$ cat src/rtl/multicycle_control_fsm_pkg.sv
// Shared constants for the multi-cycle MIPS control path: opcodes, functs,
// ALU control codes and the externally visible state encoding.
package mips_ctrl_pkg;

  localparam int unsigned OPW   = 6;
  localparam int unsigned ALUCW = 3;

  localparam logic [OPW-1:0] OP_RTYPE = 6'b000000;
  localparam logic [OPW-1:0] OP_LW    = 6'b100011;
  localparam logic [OPW-1:0] OP_SW    = 6'b101011;
  localparam logic [OPW-1:0] OP_ADDI  = 6'b001000;
  localparam logic [OPW-1:0] OP_BEQ   = 6'b000100;
  localparam logic [OPW-1:0] OP_J     = 6'b000010;

  localparam logic [OPW-1:0] FN_ADD = 6'b100000;
  localparam logic [OPW-1:0] FN_SUB = 6'b100010;
  localparam logic [OPW-1:0] FN_AND = 6'b100100;
  localparam logic [OPW-1:0] FN_OR  = 6'b100101;
  localparam logic [OPW-1:0] FN_SLT = 6'b101010;

  localparam logic [ALUCW-1:0] ALU_ADD = 3'b010;
  localparam logic [ALUCW-1:0] ALU_SUB = 3'b110;
  localparam logic [ALUCW-1:0] ALU_AND = 3'b000;
  localparam logic [ALUCW-1:0] ALU_OR  = 3'b001;
  localparam logic [ALUCW-1:0] ALU_SLT = 3'b111;

  typedef enum logic [1:0] {
    AluOpAdd   = 2'b00,
    AluOpSub   = 2'b01,
    AluOpFunct = 2'b10
  } alu_op_e;

  typedef enum logic [3:0] {
    StFetch  = 4'd0,
    StDecode = 4'd1,
    StMemAdr = 4'd2,
    StMemRd  = 4'd3,
    StMemWb  = 4'd4,
    StMemWr  = 4'd5,
    StExec   = 4'd6,
    StAluWb  = 4'd7,
    StBranch = 4'd8,
    StAddiEx = 4'd9,
    StAddiWb = 4'd10,
    StJump   = 4'd11
  } state_e;

endpackage

$ cat src/rtl/multicycle_control_fsm_if.sv
// Control bundle between the sequencer and the datapath/memory.
interface multicycle_control_fsm_if;
  import mips_ctrl_pkg::*;

  logic [OPW-1:0]   opcode;
  logic [OPW-1:0]   funct;
  logic             zero;
  logic             mem_ready;
  logic             mem_req;
  logic             IorD;
  logic             MemWrite;
  logic             IRWrite;
  logic             RegDst;
  logic             MemtoReg;
  logic             RegWrite;
  logic             ALUSrcA;
  logic [1:0]       ALUSrcB;
  logic [ALUCW-1:0] ALUcontrol;
  logic [1:0]       PCSrc;
  logic             PCEn;
  logic             illegal_op;
  logic [3:0]       busy_state;

  modport master (
    input  opcode, funct, zero, mem_ready,
    output mem_req, IorD, MemWrite, IRWrite, RegDst, MemtoReg, RegWrite,
           ALUSrcA, ALUSrcB, ALUcontrol, PCSrc, PCEn, illegal_op, busy_state
  );

  modport slave (
    output opcode, funct, zero, mem_ready,
    input  mem_req, IorD, MemWrite, IRWrite, RegDst, MemtoReg, RegWrite,
           ALUSrcA, ALUSrcB, ALUcontrol, PCSrc, PCEn, illegal_op, busy_state
  );

endinterface

$ cat src/rtl/multicycle_control_fsm_alu_decoder.sv
// Combinational ALU decoder: maps ALUOp/funct to an ALU control code and
// reports whether funct is one of the supported R-type operations.
module alu_decoder
  import mips_ctrl_pkg::*;
(
  input  alu_op_e          alu_op_i,
  input  logic [OPW-1:0]   funct_i,
  output logic [ALUCW-1:0] alu_control_o,
  output logic             funct_legal_o
);

  logic [ALUCW-1:0] funct_ctrl;

  // funct_legal_o is independent of alu_op_i so DECODE can screen R-types.
  always_comb begin
    funct_legal_o = 1'b1;
    funct_ctrl    = ALU_ADD;
    case (funct_i)
      FN_ADD:  funct_ctrl = ALU_ADD;
      FN_SUB:  funct_ctrl = ALU_SUB;
      FN_AND:  funct_ctrl = ALU_AND;
      FN_OR:   funct_ctrl = ALU_OR;
      FN_SLT:  funct_ctrl = ALU_SLT;
      default: funct_legal_o = 1'b0;
    endcase
  end

  always_comb begin
    alu_control_o = ALU_ADD;
    case (alu_op_i)
      AluOpSub:   alu_control_o = ALU_SUB;
      AluOpFunct: alu_control_o = funct_ctrl;
      default:    alu_control_o = ALU_ADD;
    endcase
  end

endmodule

$ cat src/rtl/multicycle_control_fsm.sv
// Multi-cycle MIPS control sequencer: Moore state outputs plus Mealy gating of
// IRWrite/PCEn on mem_ready and of PCEn on zero.
module multicycle_control_fsm
  import mips_ctrl_pkg::*;
(
  input logic                     clk,
  input logic                     rst,
  multicycle_control_fsm_if.master bus
);

  state_e state_q, state_d;
  alu_op_e alu_op;
  logic [ALUCW-1:0] alu_control;
  logic funct_legal;

  logic mem_req, iord, mem_write, ir_write, reg_dst, mem_to_reg, reg_write;
  logic alu_src_a, pc_write, branch, illegal_op;
  logic [1:0] alu_src_b, pc_src;

  alu_decoder u_alu_decoder (
    .alu_op_i      (alu_op),
    .funct_i       (bus.funct),
    .alu_control_o (alu_control),
    .funct_legal_o (funct_legal)
  );

  always_comb begin
    state_d    = state_q;
    mem_req    = 1'b0;
    iord       = 1'b0;
    mem_write  = 1'b0;
    ir_write   = 1'b0;
    reg_dst    = 1'b0;
    mem_to_reg = 1'b0;
    reg_write  = 1'b0;
    alu_src_a  = 1'b0;
    alu_src_b  = 2'b00;
    alu_op     = AluOpAdd;
    pc_src     = 2'b00;
    pc_write   = 1'b0;
    branch     = 1'b0;
    illegal_op = 1'b0;

    case (state_q)
      StFetch: begin
        mem_req   = 1'b1;
        alu_src_b = 2'b01;
        ir_write  = bus.mem_ready;
        pc_write  = bus.mem_ready;
        if (bus.mem_ready) state_d = StDecode;
      end
      StDecode: begin
        alu_src_b = 2'b11;
        state_d   = StFetch;
        case (bus.opcode)
          OP_LW, OP_SW: state_d = StMemAdr;
          OP_ADDI:      state_d = StAddiEx;
          OP_BEQ:       state_d = StBranch;
          OP_J:         state_d = StJump;
          OP_RTYPE: begin
            if (funct_legal) state_d = StExec;
            else             illegal_op = 1'b1;
          end
          default:      illegal_op = 1'b1;
        endcase
      end
      StMemAdr: begin
        alu_src_a = 1'b1;
        alu_src_b = 2'b10;
        state_d   = (bus.opcode == OP_SW) ? StMemWr : StMemRd;
      end
      StMemRd: begin
        mem_req = 1'b1;
        iord    = 1'b1;
        if (bus.mem_ready) state_d = StMemWb;
      end
      StMemWb: begin
        reg_write  = 1'b1;
        mem_to_reg = 1'b1;
        state_d    = StFetch;
      end
      StMemWr: begin
        mem_req   = 1'b1;
        iord      = 1'b1;
        mem_write = 1'b1;
        if (bus.mem_ready) state_d = StFetch;
      end
      StExec: begin
        alu_src_a = 1'b1;
        alu_op    = AluOpFunct;
        state_d   = StAluWb;
      end
      StAluWb: begin
        reg_write = 1'b1;
        reg_dst   = 1'b1;
        state_d   = StFetch;
      end
      StBranch: begin
        alu_src_a = 1'b1;
        alu_op    = AluOpSub;
        branch    = 1'b1;
        pc_src    = 2'b01;
        state_d   = StFetch;
      end
      StAddiEx: begin
        alu_src_a = 1'b1;
        alu_src_b = 2'b10;
        state_d   = StAddiWb;
      end
      StAddiWb: begin
        reg_write = 1'b1;
        state_d   = StFetch;
      end
      StJump: begin
        pc_src   = 2'b10;
        pc_write = 1'b1;
        state_d  = StFetch;
      end
      default: state_d = StFetch;
    endcase

    // Reset presents the idle FETCH datapath setup with every strobe held low.
    if (rst) begin
      mem_req    = 1'b0;
      iord       = 1'b0;
      mem_write  = 1'b0;
      ir_write   = 1'b0;
      reg_dst    = 1'b0;
      mem_to_reg = 1'b0;
      reg_write  = 1'b0;
      alu_src_a  = 1'b0;
      alu_src_b  = 2'b01;
      alu_op     = AluOpAdd;
      pc_src     = 2'b00;
      pc_write   = 1'b0;
      branch     = 1'b0;
      illegal_op = 1'b0;
    end
  end

  always_ff @(posedge clk) begin
    if (rst) state_q <= StFetch;
    else     state_q <= state_d;
  end

  assign bus.mem_req    = mem_req;
  assign bus.IorD       = iord;
  assign bus.MemWrite   = mem_write;
  assign bus.IRWrite    = ir_write;
  assign bus.RegDst     = reg_dst;
  assign bus.MemtoReg   = mem_to_reg;
  assign bus.RegWrite   = reg_write;
  assign bus.ALUSrcA    = alu_src_a;
  assign bus.ALUSrcB    = alu_src_b;
  assign bus.ALUcontrol = alu_control;
  assign bus.PCSrc      = pc_src;
  assign bus.PCEn       = pc_write | (branch & bus.zero);
  assign bus.illegal_op = illegal_op;
  assign bus.busy_state = state_q;

endmodule

$ cat src/flat_wrapper.sv
// flat-port wrapper written by rule: the top's interface ports become plain ports
module multicycle_control_fsm_flat import mips_ctrl_pkg::*;
  (clk, rst, bus_opcode, bus_funct, bus_zero, bus_mem_ready, bus_mem_req, bus_IorD, bus_MemWrite, bus_IRWrite, bus_RegDst, bus_MemtoReg, bus_RegWrite, bus_ALUSrcA, bus_ALUSrcB, bus_ALUcontrol, bus_PCSrc, bus_PCEn, bus_illegal_op, bus_busy_state);
  multicycle_control_fsm_if bus_i ();
  input logic clk;
  input logic rst;
  input wire logic [$bits(bus_i.opcode)-1:0] bus_opcode;
  input wire logic [$bits(bus_i.funct)-1:0] bus_funct;
  input wire logic [$bits(bus_i.zero)-1:0] bus_zero;
  input wire logic [$bits(bus_i.mem_ready)-1:0] bus_mem_ready;
  output wire logic [$bits(bus_i.mem_req)-1:0] bus_mem_req;
  output wire logic [$bits(bus_i.IorD)-1:0] bus_IorD;
  output wire logic [$bits(bus_i.MemWrite)-1:0] bus_MemWrite;
  output wire logic [$bits(bus_i.IRWrite)-1:0] bus_IRWrite;
  output wire logic [$bits(bus_i.RegDst)-1:0] bus_RegDst;
  output wire logic [$bits(bus_i.MemtoReg)-1:0] bus_MemtoReg;
  output wire logic [$bits(bus_i.RegWrite)-1:0] bus_RegWrite;
  output wire logic [$bits(bus_i.ALUSrcA)-1:0] bus_ALUSrcA;
  output wire logic [$bits(bus_i.ALUSrcB)-1:0] bus_ALUSrcB;
  output wire logic [$bits(bus_i.ALUcontrol)-1:0] bus_ALUcontrol;
  output wire logic [$bits(bus_i.PCSrc)-1:0] bus_PCSrc;
  output wire logic [$bits(bus_i.PCEn)-1:0] bus_PCEn;
  output wire logic [$bits(bus_i.illegal_op)-1:0] bus_illegal_op;
  output wire logic [$bits(bus_i.busy_state)-1:0] bus_busy_state;
  assign bus_i.opcode = bus_opcode;
  assign bus_i.funct = bus_funct;
  assign bus_i.zero = bus_zero;
  assign bus_i.mem_ready = bus_mem_ready;
  assign bus_mem_req = bus_i.mem_req;
  assign bus_IorD = bus_i.IorD;
  assign bus_MemWrite = bus_i.MemWrite;
  assign bus_IRWrite = bus_i.IRWrite;
  assign bus_RegDst = bus_i.RegDst;
  assign bus_MemtoReg = bus_i.MemtoReg;
  assign bus_RegWrite = bus_i.RegWrite;
  assign bus_ALUSrcA = bus_i.ALUSrcA;
  assign bus_ALUSrcB = bus_i.ALUSrcB;
  assign bus_ALUcontrol = bus_i.ALUcontrol;
  assign bus_PCSrc = bus_i.PCSrc;
  assign bus_PCEn = bus_i.PCEn;
  assign bus_illegal_op = bus_i.illegal_op;
  assign bus_busy_state = bus_i.busy_state;
  multicycle_control_fsm u_core (.clk(clk), .rst(rst), .bus(bus_i));
endmodule
$ cat config.mk
export PLATFORM = asap7
export DESIGN_NAME = multicycle_control_fsm_flat
export DESIGN_NICKNAME = d
export VERILOG_FILES = /design/src/rtl/multicycle_control_fsm_pkg.sv /design/src/rtl/multicycle_control_fsm_if.sv /design/src/rtl/multicycle_control_fsm_alu_decoder.sv /design/src/rtl/multicycle_control_fsm.sv /design/src/flat_wrapper.sv
export SDC_FILE = /design/constraint.sdc
export NUM_CORES = 1
export LEC_CHECK = 0
export ABC_CLOCK_PERIOD_IN_PS = 341
export BUFFER_PORTS_ARGS = -buffer_cell BUFx2_ASAP7_75t_R
export CAP_MARGIN = 20
export CORE_MARGIN = 1.2
export CORE_UTILIZATION = 29
export CORNER = TC
export DETAILED_ROUTE_END_ITERATION = 6
export PLACE_DENSITY = 0.65
export SLEW_MARGIN = 20
export SYNTH_ARGS = -nofsm -noshare
export SYNTH_HDL_FRONTEND = slang
export SYNTH_HIERARCHICAL = 1
export SYNTH_MINIMUM_KEEP_SIZE = 0
export SYNTH_SLANG_ARGS = --single-unit
$ cat constraint.sdc
# times in ps, capacitances in fF
create_clock -name clk -period 341 [get_ports clk]
set_input_delay 34.1 -clock clk [delete_from_list [all_inputs] [get_ports clk]]
set_output_delay 34.1 -clock clk [all_outputs]
set_load 5 [all_outputs]
# Word level (Yosys, flattened, before mapping)
# Index checks and enable logic that the tools add are counted.
op_classes:
  n_eq_ne: 26
  n_bitwise: 2
  mux: 40
  n_reduce_logical: 11
op_table:
  columns: ["cell", "count"]
  rows:
  - ["$eq 6x6->1 const B", 7]
  - ["$pmux 4 s7", 1]
  - ["$mux 1", 23]
  - ["$pmux 4 s5", 1]
  - ["$eq 4x3->1 const B", 4]
  - ["$eq 4x4->1 const B", 4]
  - ["$mux 4", 3]
  - ["$pmux 3 s4", 1]
  - ["$reduce_or 5->1", 2]
  - ["$eq 4x2->1 const B", 2]
  - ["$pmux 2 s2", 2]
  - ["$eq 6x2->1 const B", 1]
  - ["$eq 6x3->1 const B", 1]
  - ["$eq 6x4->1 const B", 1]
  - ["$logic_not 6->1", 1]
  - ["$mux 2", 3]
  - ["$mux 3", 2]
  - ["$ne 2x2->1 const B", 3]
  - ["$pmux 2 s3", 1]
  - ["$pmux 3 s2", 1]
  - ["$reduce_or 2->1", 3]
  - ["$reduce_or 3->1", 2]
  - ["$eq 4x1->1 const B", 1]
  - ["$logic_not 4->1", 1]
  - ["7 further kinds", 8]
word_totals:
  register_bits: 4
  in_bits: 16

# Depth between registers and ports, before layout
# Gate-level depths: netlist (run 1).
depth:
  depth_word: 7
  ltp_mapped: 7
  depth_no_buf: 7

# Hierarchy
# The synthesis (run 1) kept the hierarchy.
by_module_without_submodules:
  columns: ["module", "n_inst", "cells_each", "area_each_um2", "seq_area_each_um2"]
  rows:
  - ["multicycle_control_fsm", 1, 84, 9.200, 1.166]
  - ["alu_decoder", 1, 18, 1.458, 0.000]

# Worst setup path before layout (run 1)
# OpenSTA, ideal clock, no wires.
synth_path:
  path_type: "reg2out"
  startpoint: "reg u_core.state_q[3] (netlist: u_core/bus.busy_state[3])"
  endpoint: "out bus_ALUcontrol[2]"
  arrival_time_ps: 250.1
  path_buffers: 2
  path_stages_with_launch: 8
  slack_ps: 56.8
  required_ps: 306.9
  path_cell_list: "DFFHQNx1 > BUFx3 > INVx3 > BUFx4f > OR4x1 > NOR2x1 > AND4x2 > AO32x1"
synth_between:
  elab_chain_cells: 5
  elab_cells_between_ends: 7
  cone_classes: "4 x eq/ne; 3 x mux"
synth_rtl:
  columns: ["element", "line", "rtl"]
  rows:
  - ["from (decl)", "multicycle_control_fsm.sv:11", "state_e state_q, state_d;"]
  - ["from (signal assigned)", "multicycle_control_fsm.sv:142", "if (rst) state_q <= StFetch;"]
  - ["from (signal assigned)", "multicycle_control_fsm.sv:143", "else state_q <= state_d;"]
  - ["$eq 4x4->1 or $eq 4x3->1 (tied branches)", "multicycle_control_fsm.sv:44", "case (state_q)"]
  - ["$pmux 2 s2 *", "multicycle_control_fsm.sv:44", null]
  - ["$mux 2 *", "multicycle_control_fsm.sv:123", "if (rst) begin"]
  - ["named net u_core.alu_op[1]", "multicycle_control_fsm.sv:12", "alu_op_e alu_op;"]
  - ["$eq 2x2->1 or $eq 2x1->1 (tied branches)", "multicycle_control_fsm_alu_decoder.sv:30", "case (alu_op_i)"]
  - ["$pmux 3 s2 *", "multicycle_control_fsm_alu_decoder.sv:30", null]
  - ["to (decl)", "flat_wrapper.sv:20", "output wire logic [$bits(bus_i.ALUcontrol)-1:0] bus_ALUcontrol;"]
# Mark *: on every way through the listed nets, which the timed path passes. The rest lies on a longest branch.

# Worst setup path after layout (run 1)
layout_path:
  startpoint: "reg u_core.state_q[1] (netlist: u_core/bus.busy_state[1])"
  endpoint: "out bus_ALUcontrol[2]"
# The elaborated chain is that of the path after synthesis.

==> metrics.cfg, run 1 <==
[global_routing]
grt_pass1_vias = 1049
overflow = 0
grt_max_degree = 13
grt_pass1_wl_um = 452
grtUsageTotal_pct = 4.82

[synthesis]
synth_nets = 118
post_synth_num_cell_types = 33
yosysTopAreaCellShare_pct = 10.9
avgSynthCellArea_um2 = 0.104
synth_top_area_cell = DFFHQNx1
syn_inst = 102
yosysWarnings = 34
ys_ff_latch = 4
synth_area_um2 = 10.7
yosysSeqAreaShare_pct = 10.9
yosys-top-cells-area = DFFHQNx1, AND3x1, NOR2x1, NAND2x1, AND4x1

[die]
fp.coreArea_um2 = 34.0
die_h_um = 8.46
die_x_um = 8.46
die_area_um2 = 71.6
rows = 21
initial_core_util_pct = 31.4
io_pins = 37

[drt]
vias = 1062
drtAntennaViolNets = 0
wl_per_cell_um = 1.53
routed_wl_um = 272
dr.pass1.iters = 3
drtIter0Drc = 29
route.detailed.drc = 0
viasPerCell = 5.97

[timing]
timing.final.crit_share_pct = 93.3
slew_headroom_pct = 69.7
worst_slack_ps = 22.7
tightest_slew_ps = 96.8
final-hold-violation-count = 0
finalSetupViolations = 0
fin_crit_ps = 318
setup_tns_ps = 0
slew_viol_final = 0
rsz0062_at_grt = false
clock.fmax_mhz = 3140
finClkSkew_ps = 1.06

[pwr]
power.density_mw_per_mm2 = 14200
vdd_drop_max_uv = 2910
p_leak_uw = 0.0125

[placement]
portBuffers = 36
dp_hpwl_um = 230
dp_slack_ps = 59.3
place.gp.congestion = 0.513

[clock_tree]
cts_htree_levels = 1
cts_root_buffer = BUFx2
cts_sinks = 4
cts_max_path_buffers = 2
clk_pin_slew_ps = 9
holdBufCountCts = 0
cts_buffers = 3
clk_latency_ps = 33
cts_tree = built
cts_resized = 0
post-cts-setup-buffer-count = 0

[layout]
n_antenna_cell = 0
largest_reg_flops = 4
nets = 154
drive_above_1_share_pct = 50.0
synthToLayoutAreaGrowth_pct = 33.5

[setup_path]
path_max_fanout = 10
crit_path_start_kind = flop
required_ps = 307
path_class = flop to primary output
critPathCaptureType = primary output
cp.arrival_ps = 284

[job]
max-cap-violations = 0

[run_status]
status = finished clean

[min_path]
hold_class = input pin to flop

[report_power, final]
| part | internal [µW] | switching [µW] |
|---|---|---|
| logic | 65.0 | 89.8 |
| clock network | 8.83 | 5.05 |
| registers | 23.4 | 9.33 |
| total | 97.3 | 104 |
[placed cells by master, fill, tap and decap left out, types with 2 or more instances in the layout]
cell / instances
AND2x2: 3
AND3x1: 10
AND4x1: 5
AND5x1: 2
AO21x1: 4
AOI21x1: 2
AOI221x1: 2
BUFx2: 39
BUFx3: 4
DFFHQNx1: 4
INVx1: 11
INVx2: 3
NAND2x1: 6
NOR2x1: 7
OA211x2: 4
OA21x2: 5
OR2x2: 2
OR3x1: 3
OR4x1: 5
OR5x1: 3
XOR2x2: 2
[cells in the mapped netlist, drive strengths merged]
cell	count
XOR2	2
OR2	2
AOI21	2
DFFHQN	4
AOI211	1
AO32	1
AO21	4
BUF	9
XNOR2	1
AO221	1
NOR2	7
NOR3	1
AND5	2
AND2	3
AOI221	2
INV	16
OR5	3
OA211	4
NAND2	6
OA21	5
AND3	11
AND4	6
OR3	3
OA221	1
OR4	5
[area by class of cell]
type / count / area [µm²]
fill: 196 / 19.8
tap: 42 / 1.22
sequential: 4 / 1.17
clock buffer: 3 / 0.219
timing repair buffer: 40 / 2.97
multi-input combinational: 73 / 7.81
inverter: 16 / 0.831
[cell families after synthesis]
kind of cell	after synthesis	share of synthesized area (%)
AND/OR/NAND/NOR	49	44.0
buffers and inverters	25	15.7
AO/OA/AOI/OAI	21	24.8
flip-flops	4	10.9
XOR/XNOR	3	4.51
[worst max-delay path, cell delays in order (launching register included)]
cell and delay (ps):
DFFHQNx1 86, OR4x1 54, NOR2x1 16, AND4x2 40
AO32x1 25, BUFx2 28
[per-stage QoR]
stage	cells	hold slack [ps]	util (%)	power [µW]	cell area, µm²
floorplan	102	54.5	-	159	10.7
global placement	175	68.5	41.2	188	14.0
detailed placement	175	68.8	41.2	188	14.0
CTS	178	32.3	41.9	202	14.2
global route	178	34.9	41.9	210	14.2
finish	178	32.4	41.9	202	14.2
[routing by layer]
metal / up-vias / part of all wire (%) / wire length, µm / GRT usage (%)
M5: 0 / 5.1 / 14 / 1.74
M4: 15 / 11 / 29 / 2.15
M3: 62 / 43 / 118 / 9.04
M1: 437 / - / - / -
M7: - / 0 / 0 / 0
M2: 548 / 40 / 109 / 10.7
M6: 0 / 0 / 0 / 0
[path summary, 6_finish.rpt]
kind	from	end	slack, ps	cells past startpoint
setup / recovery	u_core/bus.busy_state[1]$_SDFFE_PP0P_	bus_ALUcontrol[2]	23	5
hold / removal	rst	u_core/bus.busy_state[1]$_SDFFE_PP0P_	32	2
setup reg to reg	u_core/bus.busy_state[1]$_SDFFE_PP0P_	u_core/bus.busy_state[2]$_SDFFE_PP0P_	78	5
hold reg to reg	u_core/bus.busy_state[3]$_SDFFE_PP0P_	u_core/bus.busy_state[3]$_SDFFE_PP0P_	96	3
No activity file was read; power rests on OpenSTA's default activity.
==> inputs of run 2 (changes only) <==
BUFFER_PORTS_ARGS = default   (was -buffer_cell BUFx2_ASAP7_75t_R)
DONT_BUFFER_PORTS = 1   (was default)
PLACE_DENSITY = 0.56   (was 0.65)
==> run 2 against run 1 <==
Net effect: via count is 11% lower; non-clock buffer count is 32 lower; critical path depth is 2 lower; wire length is 0.74% lower; clock skew hardly changed; global-route usage is 0.25 points lower; critical path type unchanged; highest routed layer unchanged.
==> metrics.cfg, run 2 (same netlist as run 1, synthesis figures left out) <==
[run_status]
status = finished clean  ; unchanged

[layout]
synthToLayoutAreaGrowth_pct = 12.0  ; was 33.5%
stdcell_area_um2 = 11.9  ; was 14.2 µm²
layout_common_cells = INVx1, AND3x1, BUFx3, NOR2x1, NAND2x1  ; was BUFx2, INVx1, AND3x1
n_fill_cell = 180  ; was 196
final_common_cell = INVx1  ; was BUFx2
nets = 122  ; was 154
largest_reg_flops = 4  ; unchanged
regArea_um2 = 1.17  ; unchanged
final_cells = 146  ; was 178
drive_above_1_share_pct = 34.6  ; was 50.0%
n_antenna_cell = 0  ; unchanged
multi_input_area_um2 = 7.81  ; unchanged

[global_routing]
grt_max_degree = 13  ; unchanged
grt_pass1_vias = 894  ; was 1049
overflow = 0  ; unchanged
grt_pass1_wl_um = 406  ; was 452 µm
grtUsageTotal_pct = 4.57  ; was 4.82%

[die]
io_pins = 37  ; unchanged
fp.coreArea_um2 = 34.0  ; unchanged
die_h_um = 8.46  ; unchanged
die_x_um = 8.46  ; unchanged
die_area_um2 = 71.6  ; unchanged
initial_core_util_pct = 31.4  ; unchanged
rows = 21  ; unchanged

[setup_path]
critPathCaptureType = primary output  ; unchanged
cpPeakStageDelay_ps = 85  ; was 86 ps
crit_family = flip-flops  ; was simple AND/OR/NAND/NOR gates
crit_chain = BUFx3 -> AND5x1 -> AO221x1  ; was OR4x1 -> NOR2x1 -> AND4x2 -> AO32x1 -> BUFx2
path_max_fanout = 9  ; was 10
required_ps = 307  ; about the same
path_class = flop to primary output  ; unchanged
cp_num_buf_inv = 1  ; unchanged
crit_slowest_cell = DFFHQNx1  ; unchanged
crit_path_start_kind = flop  ; unchanged
cp.arrival_ps = 276  ; was 284 ps

[timing]
final-hold-violation-count = 0  ; unchanged
timing.final.crit_share_pct = 90.8  ; was 93.3%
rsz0062_at_grt = false  ; unchanged
tightest_slew_ps = 84.2  ; was 96.8 ps
slew_viol_final = 0  ; unchanged
clock.fmax_mhz = 3230  ; was 3140 MHz
setup_tns_ps = 0  ; unchanged
finClkSkew_ps = 1.05  ; was 1.06 ps
fin_crit_ps = 310  ; was 318 ps
finalSetupViolations = 0  ; unchanged
worst_slack_ps = 31.4  ; was 22.7 ps
slew_headroom_pct = 73.7  ; was 69.7%

[clock_tree]
cts_max_path_buffers = 2  ; unchanged
cts_sinks = 4  ; unchanged
clk_pin_slew_ps = 10  ; was 9 ps
cts_root_buffer = BUFx2  ; unchanged
cts_buffers = 3  ; unchanged
clk_latency_ps = 35  ; was 33 ps
cts_htree_levels = 1  ; unchanged
cts_tree = built  ; unchanged

[pwr]
vdd_drop_max_uv = 3070  ; was 2910 µV
p_leak_uw = 0.00956  ; was 0.0125 µW
total_power_uw = 186  ; was 202 µW
power.density_mw_per_mm2 = 15600  ; was 14200 mW/mm²

[placement]
placed_area_um2 = 11.6  ; was 14.0 µm²
place.gp.congestion = 0.524  ; was 0.513
portBuffers = 0  ; was 36
dp_slack_ps = 68.1  ; was 59.3 ps
dp_cells = 142  ; was 175
dp_hpwl_um = 221  ; was 230 µm

[drt]
routed_wl_um = 270  ; was 272 µm
route.detailed.drc = 0  ; unchanged
dr.pass1.iters = 4  ; was 3
drtAntennaViolNets = 0  ; unchanged
wl_per_cell_um = 1.85  ; was 1.53 µm
vias = 950  ; was 1062
viasPerCell = 6.51  ; was 5.97
drtIter0Drc = 17  ; was 29

[job]
max-cap-violations = 0  ; unchanged

[min_path]
hold_class = input pin to flop  ; unchanged

[run 2: cell count changes in the layout (fill, tap and decap cells not counted), sizes merged]
cell	before	now
BUF	43	11
[run 2: report_power, final]
group	leakage, µW	internal (µW)	total [µW]	switching, µW
Sequential	0.000896	23.4	32.2	8.80
Combinational	0.00846	54.3	139	84.5
Clock	0.000205	8.85	14.7	5.87
Total	0.00956	86.6	186	99.1
[run 2: timing repair]
item / CTS / global route
hold buffers: 1 / 0
resized for setup: 0 / 0
endpoints found under the hold margin: 2 / 0
setup buffers: 0 / 0
[run 2: final timing paths]
| check | from | to | slack, ps | depth (start not counted) |
|---|---|---|---|---|
| worst max-delay path | u_core/bus.busy_state[1]$_SDFFE_PP0P_ | bus_PCEn | 31 | 3 |
| worst min-delay path | rst | u_core/bus.busy_state[2]$_SDFFE_PP0P_ | 17 | 2 |
| worst min register to register | u_core/bus.busy_state[2]$_SDFFE_PP0P_ | u_core/bus.busy_state[2]$_SDFFE_PP0P_ | 80 | 1 |
| worst max register to register | u_core/bus.busy_state[1]$_SDFFE_PP0P_ | u_core/bus.busy_state[1]$_SDFFE_PP0P_ | 67 | 6 |
[run 2: area by class of cell]
cell class | instances | area share [%]
multi-input cells | 73 | 65.4
well taps | 42 | 10.3
flip-flops and latches | 4 | 9.77
inverters | 16 | 6.96
repair buffers | 8 | 5.74
clock buffers | 3 | 1.83
[run 2: metal layers]
| layer | vias to the layer above | routed length (µm) | track usage [%] |
|---|---|---|---|
| M2 | 458 | 99 | 9.30 |
| M1 | 373 | - | - |
| M6 | 0 | 0 | 0 |
| M4 | 24 | 40 | 2.92 |
| M7 | - | 0 | 0 |
| M5 | 0 | 19 | 2.30 |
| M3 | 95 | 111 | 8.17 |
[run 2: metrics by stage]
stage	hold slack (ps)	util, %
6_report	16.6	35.1
5_1_grt	16.5	35.1
3_5_place_dp	34.6	34.3
2_1_floorplan	54.5	-
3_3_place_gp	36.0	34.3
4_1_cts	16.6	35.1
==> inputs of run 3 (changes only) <==
PLACE_DENSITY = 0.5   (was 0.56)
==> run 3 against run 2 <==
Net effect: global-route usage up 0.051 points; fmax grew 0.56%; hold slack got worse by 1.6 ps; via count is 0.53% lower; clock skew grew 0.17 ps; worst setup slack gained 1.7 ps; sequential share of layout area did not move; count of clock-buffer cells in the layout unchanged; clock power about the same; cell count did not move; die area unchanged; flip-flop and latch count stayed put; largest cell class unchanged; highest routed layer unchanged.
==> metrics.cfg, run 3 (same netlist as run 1, synthesis figures left out) <==
[run_status]
status = finished clean  ; unchanged

[clock_tree]
cts_root_buffer = BUFx2  ; unchanged
cts_tree = built  ; unchanged
cts_htree_levels = 1  ; unchanged
cts_sinks = 4  ; unchanged
cts_buffers = 3  ; unchanged
cts_resized = 0  ; unchanged
clk_latency_ps = 35  ; about the same
clk_pin_slew_ps = 10  ; about the same
cts_max_path_buffers = 2  ; unchanged

[timing]
finalSetupViolations = 0  ; unchanged
slew_headroom_pct = 74.9  ; was 73.7%
rsz0062_at_grt = false  ; unchanged
clock.fmax_mhz = 3250  ; was 3230 MHz
timing.final.crit_share_pct = 90.3  ; was 90.8%
final-hold-violation-count = 0  ; unchanged
whs_ps = 14.9  ; was 16.6 ps
setup_tns_ps = 0  ; unchanged
fin_crit_ps = 308  ; was 310 ps
tightest_slew_ps = 80.4  ; was 84.2 ps
slew_viol_final = 0  ; unchanged
worst_slack_ps = 33.1  ; was 31.4 ps
finClkSkew_ps = 1.22  ; was 1.05 ps

[drt]
routed_wl_um = 261  ; was 270 µm
drtIter0Drc = 12  ; was 17
route.detailed.drc = 0  ; unchanged
drtAntennaViolNets = 0  ; unchanged
viasPerCell = 6.47  ; was 6.51
vias = 945  ; was 950
dr.pass1.iters = 2  ; was 4
wl_per_cell_um = 1.79  ; was 1.85 µm

[setup_path]
crit_path_start_kind = flop  ; unchanged
cp.arrival_ps = 274  ; was 276 ps
required_ps = 307  ; about the same
path_max_fanout = 11  ; was 9
ff2ff_setup_slack_ps = 76  ; was 67 ps
path_class = flop to primary output  ; unchanged
critPathCaptureType = primary output  ; unchanged

[layout]
nets = 122  ; unchanged
drive_above_1_share_pct = 34.6  ; unchanged
final_common_cell = INVx1  ; unchanged
multi_input_area_um2 = 7.81  ; unchanged
layout_common_cells = INVx1, AND3x1, BUFx3, NOR2x1, NAND2x1  ; unchanged
final_core_util_pct = 35.1  ; unchanged
synthToLayoutAreaGrowth_pct = 12.0  ; unchanged
n_fill_cell = 185  ; was 180
n_antenna_cell = 0  ; unchanged
regArea_um2 = 1.17  ; unchanged
largest_reg_flops = 4  ; unchanged
final_cells = 146  ; unchanged

[die]
fp.coreArea_um2 = 34.0  ; unchanged
io_pins = 37  ; unchanged
rows = 21  ; unchanged
die_h_um = 8.46  ; unchanged
initial_core_util_pct = 31.4  ; unchanged
die_area_um2 = 71.6  ; unchanged
die_x_um = 8.46  ; unchanged

[pwr]
p_leak_uw = 0.00956  ; unchanged
vdd_drop_max_uv = 3150  ; was 3070 µV
power.density_mw_per_mm2 = 15500  ; was 15600 mW/mm²

[placement]
dp_hpwl_um = 215  ; was 221 µm
dp_slack_ps = 71.2  ; was 68.1 ps
portBuffers = 0  ; unchanged
dp_cells = 142  ; unchanged
place.gp.congestion = 0.485  ; was 0.524

[global_routing]
grt_pass1_wl_um = 411  ; was 406 µm
overflow = 0  ; unchanged
grt_pass1_vias = 895  ; was 894
grt_max_degree = 13  ; unchanged
grtUsageTotal_pct = 4.63  ; was 4.57%

[min_path]
hold_class = input pin to flop  ; unchanged

[job]
max-cap-violations = 0  ; unchanged

[run 3: cell counts in the layout (fill, tap and decap cells not counted)]
Identical to the previous run, type by type.
[run 3: area by class of cell]
class	instances	share of cell area [%]
multi-input cells	73	65.4
well taps	42	10.3
flip-flops and latches	4	9.77
inverters	16	6.96
repair buffers	8	5.74
clock buffers	3	1.83
[run 3: power breakdown]
group	switching, µW	leakage, µW	internal [µW]
combinational	86.0	0.00846	54.3
clock	5.74	0.000205	8.84
sequential	7.06	0.000896	23.4
total	98.8	0.00956	86.5
[run 3: final timing paths]
check                                        start                               endpoint  cells after the start
max          u_core/bus.busy_state[3]$_SDFFE_PP0P_                      bus_ALUcontrol[2]                      5
min                                            rst  u_core/bus.busy_state[1]$_SDFFE_PP0P_                      2
max reg2reg  u_core/bus.busy_state[1]$_SDFFE_PP0P_  u_core/bus.busy_state[0]$_SDFFE_PP0P_                      6
min reg2reg  u_core/bus.busy_state[3]$_SDFFE_PP0P_  u_core/bus.busy_state[3]$_SDFFE_PP0P_                      3
[run 3: timing repair]
item / 4_1_cts / 5_1_grt
endpoints found under the hold margin: 2 / 0
hold buffers: 1 / 0
setup endpoints to repair: 0 / 0
setup buffers: 0 / 0
[run 3: worst max-delay path, stage by stage (launching register included)]
cell and delay (ps):
DFFHQNx1 59, INVx3 27, OR4x1 48, NOR2x1 16
AND4x2 40, AO32x1 45
[run 3: per-layer routing]
metal	share of wire [%]	vias up	routed length (µm)	track usage, %
M7	0	-	0	0
M6	0	0	0	0
M5	7.3	0	19	2.36
M4	16	16	43	2.92
M3	40	84	105	7.94
M2	36	472	93	9.76
M1	-	373	-	-
[run 3: through the flow]
| stage | cell area (µm²) | power (µW) |
|---|---|---|
| after floorplan | 10.7 | 159 |
| after global placement | 11.6 | 171 |
| after detailed placement | 11.6 | 171 |
| after CTS | 11.9 | 186 |
| after global routing | 11.9 | 193 |
| final | 11.9 | 185 |
